`src/rtl/mips_pipe_pkg.sv`:
```
// rtl/mips_pipe_pkg.sv - shared types for the MIPS pipeline hazard/control unit
package mips_pipe_pkg;

    typedef enum logic [1:0] {
        FWD_RF  = 2'd0,
        FWD_MEM = 2'd1,
        FWD_WB  = 2'd2
    } fwd_sel_t;

    typedef enum logic {
        IDLE = 1'b0,
        BUSY = 1'b1
    } mc_state_t;

endpackage

```
`src/rtl/mips_pipe_ctrl_if.sv`:
```
// rtl/mips_pipe_ctrl_if.sv - stage status inputs and control outputs of the pipeline control unit
interface mips_pipe_if #(
    parameter int REG_W = 5,
    parameter int CNT_W = 16
);
    logic             id_valid;
    logic             id_rs_used;
    logic             id_rt_used;
    logic [REG_W-1:0] id_rs;
    logic [REG_W-1:0] id_rt;
    logic             ex_valid;
    logic             ex_wen;
    logic             ex_is_load;
    logic [REG_W-1:0] ex_rs;
    logic [REG_W-1:0] ex_rt;
    logic [REG_W-1:0] ex_rd;
    logic             ex_multi_start;
    logic             branch_taken;
    logic             mem_valid;
    logic             mem_wen;
    logic [REG_W-1:0] mem_rd;
    logic             wb_wen;
    logic [REG_W-1:0] wb_rd;

    logic             stall_if;
    logic             stall_id;
    logic             stall_ex;
    logic             bubble_ex;
    logic             bubble_mem;
    logic             flush_if_id;
    logic [1:0]       fwd_a;
    logic [1:0]       fwd_b;
    logic             ex_done;
    logic             busy;
    logic [CNT_W-1:0] stall_cnt;

    // Pipeline side: reports stage contents, consumes controls.
    modport master (
        output id_valid, id_rs_used, id_rt_used, id_rs, id_rt,
               ex_valid, ex_wen, ex_is_load, ex_rs, ex_rt, ex_rd,
               ex_multi_start, branch_taken, mem_valid, mem_wen, mem_rd,
               wb_wen, wb_rd,
        input  stall_if, stall_id, stall_ex, bubble_ex, bubble_mem,
               flush_if_id, fwd_a, fwd_b, ex_done, busy, stall_cnt
    );

    modport slave (
        input  id_valid, id_rs_used, id_rt_used, id_rs, id_rt,
               ex_valid, ex_wen, ex_is_load, ex_rs, ex_rt, ex_rd,
               ex_multi_start, branch_taken, mem_valid, mem_wen, mem_rd,
               wb_wen, wb_rd,
        output stall_if, stall_id, stall_ex, bubble_ex, bubble_mem,
               flush_if_id, fwd_a, fwd_b, ex_done, busy, stall_cnt
    );
endinterface

```
`src/rtl/mips_fwd_sel.sv`:
```
// rtl/mips_fwd_sel.sv - per-operand forwarding source comparator
module mips_fwd_sel
    import mips_pipe_pkg::*;
#(
    parameter int REG_W = 5
) (
    input  logic [REG_W-1:0] src,
    input  logic             mem_valid,
    input  logic             mem_wen,
    input  logic [REG_W-1:0] mem_rd,
    input  logic             wb_wen,
    input  logic [REG_W-1:0] wb_rd,
    output fwd_sel_t         sel
);
    // MEM holds the younger result, so it is checked last and wins.
    always_comb begin
        sel = FWD_RF;
        if (wb_wen && (wb_rd != '0) && (wb_rd == src))
            sel = FWD_WB;
        if (mem_valid && mem_wen && (mem_rd != '0) && (mem_rd == src))
            sel = FWD_MEM;
    end
endmodule

```
`src/rtl/mips_pipe_ctrl.sv`:
```
// rtl/mips_pipe_ctrl.sv - hazard detection, forwarding, multi-cycle EX stall FSM and stall counter
module mips_pipe_ctrl
    import mips_pipe_pkg::*;
#(
    parameter int REG_W   = 5,
    parameter int MUL_LAT = 4,
    parameter int CNT_W   = 16
) (
    input  logic     clk,
    input  logic     rst,
    mips_pipe_if.slave p
);
    localparam int            CW       = (MUL_LAT > 2) ? $clog2(MUL_LAT - 1) : 1;
    localparam logic [CW-1:0] CNT_INIT = CW'(MUL_LAT - 2);

    mc_state_t        state, state_nxt;
    logic [CW-1:0]    cnt, cnt_nxt;
    logic [CNT_W-1:0] stall_cnt_q;
    fwd_sel_t         sel_a, sel_b;

    logic mc_stall, done_c, load_use, branch;
    logic stall_if_c, stall_ex_c, bubble_ex_c, bubble_mem_c, flush_c;

    mips_fwd_sel #(.REG_W(REG_W)) u_fwd_a (
        .src(p.ex_rs), .mem_valid(p.mem_valid), .mem_wen(p.mem_wen), .mem_rd(p.mem_rd),
        .wb_wen(p.wb_wen), .wb_rd(p.wb_rd), .sel(sel_a)
    );

    mips_fwd_sel #(.REG_W(REG_W)) u_fwd_b (
        .src(p.ex_rt), .mem_valid(p.mem_valid), .mem_wen(p.mem_wen), .mem_rd(p.mem_rd),
        .wb_wen(p.wb_wen), .wb_rd(p.wb_rd), .sel(sel_b)
    );

    always_ff @(posedge clk or negedge rst) begin
        if (!rst) begin
            state       <= IDLE;
            cnt         <= '0;
            stall_cnt_q <= '0;
        end else begin
            state <= state_nxt;
            cnt   <= cnt_nxt;
            if (stall_if_c && (stall_cnt_q != '1))
                stall_cnt_q <= stall_cnt_q + CNT_W'(1);
        end
    end

    always_comb begin
        state_nxt = state;
        cnt_nxt   = cnt;
        mc_stall  = 1'b0;
        done_c    = 1'b0;
        case (state)
            IDLE: begin
                if (p.ex_multi_start) begin
                    mc_stall  = 1'b1;
                    state_nxt = BUSY;
                    cnt_nxt   = CNT_INIT;
                end
            end
            BUSY: begin
                if (cnt != '0) begin
                    mc_stall = 1'b1;
                    cnt_nxt  = cnt - CW'(1);
                end else begin
                    done_c    = 1'b1;
                    state_nxt = IDLE;
                end
            end
            default: state_nxt = IDLE;
        endcase

        // Hazards only matter while no multi-cycle op owns EX.
        load_use = (state == IDLE) && p.id_valid && p.ex_valid && p.ex_is_load &&
                   (p.ex_rd != '0) &&
                   ((p.id_rs_used && (p.id_rs == p.ex_rd)) ||
                    (p.id_rt_used && (p.id_rt == p.ex_rd)));
        branch   = (state == IDLE) && p.branch_taken;

        // A taken branch squashes the dependent ID instruction, so no stall is needed.
        stall_if_c   = mc_stall || (load_use && !branch);
        stall_ex_c   = mc_stall;
        bubble_ex_c  = load_use || branch;
        bubble_mem_c = mc_stall;
        flush_c      = branch;
    end

    assign p.stall_if    = rst && stall_if_c;
    assign p.stall_id    = rst && stall_if_c;
    assign p.stall_ex    = rst && stall_ex_c;
    assign p.bubble_ex   = rst && bubble_ex_c;
    assign p.bubble_mem  = rst && bubble_mem_c;
    assign p.flush_if_id = rst && flush_c;
    assign p.fwd_a       = rst ? sel_a : FWD_RF;
    assign p.fwd_b       = rst ? sel_b : FWD_RF;
    assign p.ex_done     = rst && done_c;
    assign p.busy        = rst && (state == BUSY);
    assign p.stall_cnt   = stall_cnt_q;
endmodule

```
`src/flat_wrapper.sv`:
```
// flat-port wrapper written by rule: the top's interface ports become plain ports
module mips_pipe_ctrl_flat import mips_pipe_pkg::*;
#(
    parameter int REG_W   = 5,
    parameter int MUL_LAT = 4,
    parameter int CNT_W   = 16
)
  (clk, rst, p_id_valid, p_id_rs_used, p_id_rt_used, p_id_rs, p_id_rt, p_ex_valid, p_ex_wen, p_ex_is_load, p_ex_rs, p_ex_rt, p_ex_rd, p_ex_multi_start, p_branch_taken, p_mem_valid, p_mem_wen, p_mem_rd, p_wb_wen, p_wb_rd, p_stall_if, p_stall_id, p_stall_ex, p_bubble_ex, p_bubble_mem, p_flush_if_id, p_fwd_a, p_fwd_b, p_ex_done, p_busy, p_stall_cnt);
  mips_pipe_if #(.REG_W(REG_W), .CNT_W(CNT_W)) p_i ();
  input  logic clk;
  input  logic rst;
  input wire logic [$bits(p_i.id_valid)-1:0] p_id_valid;
  input wire logic [$bits(p_i.id_rs_used)-1:0] p_id_rs_used;
  input wire logic [$bits(p_i.id_rt_used)-1:0] p_id_rt_used;
  input wire logic [$bits(p_i.id_rs)-1:0] p_id_rs;
  input wire logic [$bits(p_i.id_rt)-1:0] p_id_rt;
  input wire logic [$bits(p_i.ex_valid)-1:0] p_ex_valid;
  input wire logic [$bits(p_i.ex_wen)-1:0] p_ex_wen;
  input wire logic [$bits(p_i.ex_is_load)-1:0] p_ex_is_load;
  input wire logic [$bits(p_i.ex_rs)-1:0] p_ex_rs;
  input wire logic [$bits(p_i.ex_rt)-1:0] p_ex_rt;
  input wire logic [$bits(p_i.ex_rd)-1:0] p_ex_rd;
  input wire logic [$bits(p_i.ex_multi_start)-1:0] p_ex_multi_start;
  input wire logic [$bits(p_i.branch_taken)-1:0] p_branch_taken;
  input wire logic [$bits(p_i.mem_valid)-1:0] p_mem_valid;
  input wire logic [$bits(p_i.mem_wen)-1:0] p_mem_wen;
  input wire logic [$bits(p_i.mem_rd)-1:0] p_mem_rd;
  input wire logic [$bits(p_i.wb_wen)-1:0] p_wb_wen;
  input wire logic [$bits(p_i.wb_rd)-1:0] p_wb_rd;
  output wire logic [$bits(p_i.stall_if)-1:0] p_stall_if;
  output wire logic [$bits(p_i.stall_id)-1:0] p_stall_id;
  output wire logic [$bits(p_i.stall_ex)-1:0] p_stall_ex;
  output wire logic [$bits(p_i.bubble_ex)-1:0] p_bubble_ex;
  output wire logic [$bits(p_i.bubble_mem)-1:0] p_bubble_mem;
  output wire logic [$bits(p_i.flush_if_id)-1:0] p_flush_if_id;
  output wire logic [$bits(p_i.fwd_a)-1:0] p_fwd_a;
  output wire logic [$bits(p_i.fwd_b)-1:0] p_fwd_b;
  output wire logic [$bits(p_i.ex_done)-1:0] p_ex_done;
  output wire logic [$bits(p_i.busy)-1:0] p_busy;
  output wire logic [$bits(p_i.stall_cnt)-1:0] p_stall_cnt;
  assign p_i.id_valid = p_id_valid;
  assign p_i.id_rs_used = p_id_rs_used;
  assign p_i.id_rt_used = p_id_rt_used;
  assign p_i.id_rs = p_id_rs;
  assign p_i.id_rt = p_id_rt;
  assign p_i.ex_valid = p_ex_valid;
  assign p_i.ex_wen = p_ex_wen;
  assign p_i.ex_is_load = p_ex_is_load;
  assign p_i.ex_rs = p_ex_rs;
  assign p_i.ex_rt = p_ex_rt;
  assign p_i.ex_rd = p_ex_rd;
  assign p_i.ex_multi_start = p_ex_multi_start;
  assign p_i.branch_taken = p_branch_taken;
  assign p_i.mem_valid = p_mem_valid;
  assign p_i.mem_wen = p_mem_wen;
  assign p_i.mem_rd = p_mem_rd;
  assign p_i.wb_wen = p_wb_wen;
  assign p_i.wb_rd = p_wb_rd;
  assign p_stall_if = p_i.stall_if;
  assign p_stall_id = p_i.stall_id;
  assign p_stall_ex = p_i.stall_ex;
  assign p_bubble_ex = p_i.bubble_ex;
  assign p_bubble_mem = p_i.bubble_mem;
  assign p_flush_if_id = p_i.flush_if_id;
  assign p_fwd_a = p_i.fwd_a;
  assign p_fwd_b = p_i.fwd_b;
  assign p_ex_done = p_i.ex_done;
  assign p_busy = p_i.busy;
  assign p_stall_cnt = p_i.stall_cnt;
  mips_pipe_ctrl #(.REG_W(REG_W), .MUL_LAT(MUL_LAT), .CNT_W(CNT_W)) u_core (.clk(clk), .rst(rst), .p(p_i));
endmodule
```
`config.mk`:
```
export PLATFORM = ihp-sg13g2
export DESIGN_NAME = mips_pipe_ctrl_flat
export DESIGN_NICKNAME = d
export VERILOG_FILES = /design/src/rtl/mips_pipe_pkg.sv /design/src/rtl/mips_pipe_ctrl_if.sv /design/src/rtl/mips_fwd_sel.sv /design/src/rtl/mips_pipe_ctrl.sv /design/src/flat_wrapper.sv
export SDC_FILE = /design/constraint.sdc
export NUM_CORES = 1
export LEC_CHECK = 0
export BUFFER_PORTS_ARGS = -buffer_cell sg13g2_buf_4
export CAP_MARGIN = 20
export CELL_PAD_IN_SITES_DETAIL_PLACEMENT = 2
export CELL_PAD_IN_SITES_GLOBAL_PLACEMENT = 2
export CORE_ASPECT_RATIO = 1.2
export CORE_MARGIN = 20
export CORE_UTILIZATION = 29
export CTS_BUF_LIST = sg13g2_buf_4 sg13g2_buf_8
export DETAILED_ROUTE_END_ITERATION = 10
export GPL_ROUTABILITY_DRIVEN = 0
export PLACE_DENSITY = 0.94
export REMOVE_ABC_BUFFERS = 1
export SETUP_SLACK_MARGIN = 0.05
export SYNTH_ARGS = -nofsm -noshare
export SYNTH_HDL_FRONTEND = slang
export SYNTH_SLANG_ARGS = --single-unit
```
`constraint.sdc`:
```
create_clock -name clk -period 1.53 [get_ports clk]
set_clock_uncertainty 0.05 [all_clocks]
set_input_delay 0.153 -clock clk [delete_from_list [all_inputs] [get_ports clk]]
set_output_delay 0.153 -clock clk [all_outputs]
set_load 0.01 [all_outputs]
```
==> run metrics <==
status=finished, final reports clean; CTS H-tree lvls=2; DR vias/cell=5.46; kind of critical path=reg2reg; Clk pwr share=0.122; slew margin rel.=0.915; maximum vdd drop=0.00151 V; pins over their fanout limit=0; Final Hold Fails=0; WP data arrival=between 1 and 1.5 ns; worst-skew pair later-pin latency=0.19 ns; Net Sw Frac=0.261; Leak Pwr=288 nW; area leader, netlist=dfrbpq_1; hold buffers post-CTS=0; Critical Path Sink Type=flip-flop; storage element area=~930 um2; Maximum Capacitance Violations=0; Wirelength per Cell=29.1 um; FP Rows=25; clock sink count=19; layout cell share with drive strength beyond 1=0.374; RSZ-0062 raised after global routing=no; yosys warns=1; vias in the first global route=between 1000 and 1500; worst hold path class=in2async; PortBufs=between 70 and 80; Vias=1284; drt first pass iters=4; area of the core=7850 um2; DRC=0; synthesized instance count=146; post-synthesis cell area=2420 um2; Post-synth top cells=xor2_1 (22), xnor2_1 (21), dfrbpq_1 (19); initial antenna violation count=0; Longest Clk Path Bufs=2; worst-path maximum fanout=8; total CTS buffers=5; die width=123 um; largest net degree at the start of global routing=9; # Taps=0; Area Growth Syn to Fin=49.8%; Final nets=284; CTS tree=done; post-synthesis cell type count=27; Clock Pin Slew Worst Setup and Hold Paths=0.04 ns; top cells by area, synth=dfrbpq_1 (38%), xor2_1 (13%), xnor2_1 (13%); Final setup viols=0; worst slew pin tran=0.214 ns; max-slew violation count=0; ANT nets after route=0; post-synth top area share=0.384; I/O Pins=76; Seq pwr share=0.500; total internal power=around 1.4 mW; Initial DRC Count=44; Gate power share=0.378; Period minus WS final=about 1.4 ns; CP Launch Type=flip-flop; Chip Height=140 um; fmax=a little over 700 MHz; Root Buffer=buf_4; top-count cell post-synth=xor2_1; antenna fix cells=0; gr ovfl total=0; Hold WS=0.112 ns; total negative slack=0 ns; sw power=490 uW; final WL=6850 um; Die Area=17300 um2; Initial Util=0.309; post-DP HPWL=6000 um; Synth Register Bits=19; Layout fillers=509; first-pass GRT wire length=10100 um; Synth Area per Inst=approximately 17 um2; Synth Flop Type=dfrbpq_1; cell area power density=517 nW/um2; total track usage=0.0537; Worst EP required=1.54 ns; footprint of the multi-input gates=1380 um2; fin crit share=0.928; sequential-to-total area share from yosys stat=0.384
## path summary, 6_finish.rpt
check / startpoint / to / slack (ns) / cells past startpoint
max: u_core.p.stall_cnt[1]$_DFFE_PN0P_ / u_core.p.stall_cnt[7]$_DFFE_PN0P_ / 0.11 / 7
min: rst / u_core.state$_DFF_PN0_ / 0.11 / 1
max reg2reg: u_core.p.stall_cnt[1]$_DFFE_PN0P_ / u_core.p.stall_cnt[7]$_DFFE_PN0P_ / 0.11 / 7
min reg2reg: u_core.p.stall_cnt[10]$_DFFE_PN0P_ / u_core.p.stall_cnt[10]$_DFFE_PN0P_ / 0.25 / 1
max in group asynchronous: rst / u_core.p.stall_cnt[10]$_DFFE_PN0P_ / 0.88 / 3
min in group clk: p_ex_multi_start / u_core.state$_DFF_PN0_ / 0.11 / 3
## cell families after synthesis
logic type	Yosys count	share of synthesized area
AND/OR/NAND/NOR	67	0.281
XOR/XNOR	43	0.258
flip-flops	19	0.384
buffers and inverters	10	0.0464
AO/OA/AOI/OAI	6	0.0232
multiplexers	1	0.00749
## cell usage in the layout, fill, tap and decap left out, types with 2 or more instances in the layout
master | netlist | final
nand2_1 | 4 | 4
nor2b_1 | 2 | 2
dfrbpq_1 | 19 | 18
inv_1 | 4 | 5
a21oi_1 | 2 | 2
and4_2 | 2 | 2
buf_2 | 0 | 2
buf_4 | 2 | 81
or4_1 | 2 | 2
o21ai_1 | 3 | 3
xor2_1 | 22 | 22
nand2b_1 | 4 | 4
and2_1 | 11 | 11
and3_1 | 2 | 2
xnor2_1 | 21 | 21
nand3_1 | 9 | 9
nor2_1 | 5 | 5
nor4_1 | 10 | 10
nand4_1 | 11 | 11
buf_1 | 2 | 10
## power by group through the flow
stage	Sequential, mW	Combinational, mW	Clock [mW]
final	0.937	0.709	0.230
after global placement	0.944	0.681	0
after global routing	0.948	0.778	0.253
after detailed placement	0.945	0.706	0
after floorplan	0.953	0.254	0
after CTS	0.937	0.710	0.237
## critical path: stages (launching register included)
cell      delay [ns]
dfrbpq_1        0.22
and4_2          0.24
and4_1          0.19
and4_2          0.23
nand2b_2        0.09
buf_4           0.12
nand4_1         0.07
xnor2_1         0.09
## layout make-up
cell class              instances  area share
repair buffers                 89       0.335
flip-flops and latches         19       0.257
multi-input cells             117       0.380
clock buffers                   5      0.0200
clock inverters                 1     0.00150
inverters                       4     0.00600
## per-layer routing
layer,wire (um),GRT usage,vias to the layer above
Metal1,-,-,708
Metal2,3750,0.137,564
Metal3,3060,0.0844,12
Metal4,45,0,0
Metal5,0,0,-
## state kept, by name (all words and copies together) (netlist names)
register / flops
u_core.cnt: 2
u_core.state: 1
u_core.p.stall_cnt: 16
## timing repair
action | in CTS | in global routing
setup buffers | 0 | 5
endpoints found under the hold margin | 0 | 0
gates resized for setup | 0 | 1
setup endpoints to repair | 0 | 8
## metrics by stage
stage | setup WS (ns) | std cells | power [mW] | area [um2] | util
finish | 0.111 | 235 | 1.88 | 3630 | 0.462
global route | 0.0330 | 235 | 1.98 | 3630 | 0.462
CTS | 0.0613 | 230 | 1.89 | 3590 | 0.458
detailed placement | 0.0688 | 224 | 1.65 | 3510 | 0.448
global placement | 0.0926 | 224 | 1.63 | 3510 | 0.448
floorplan | 0.0302 | 140 | 1.21 | 2330 | -
(Power assumes the default switching activity.)
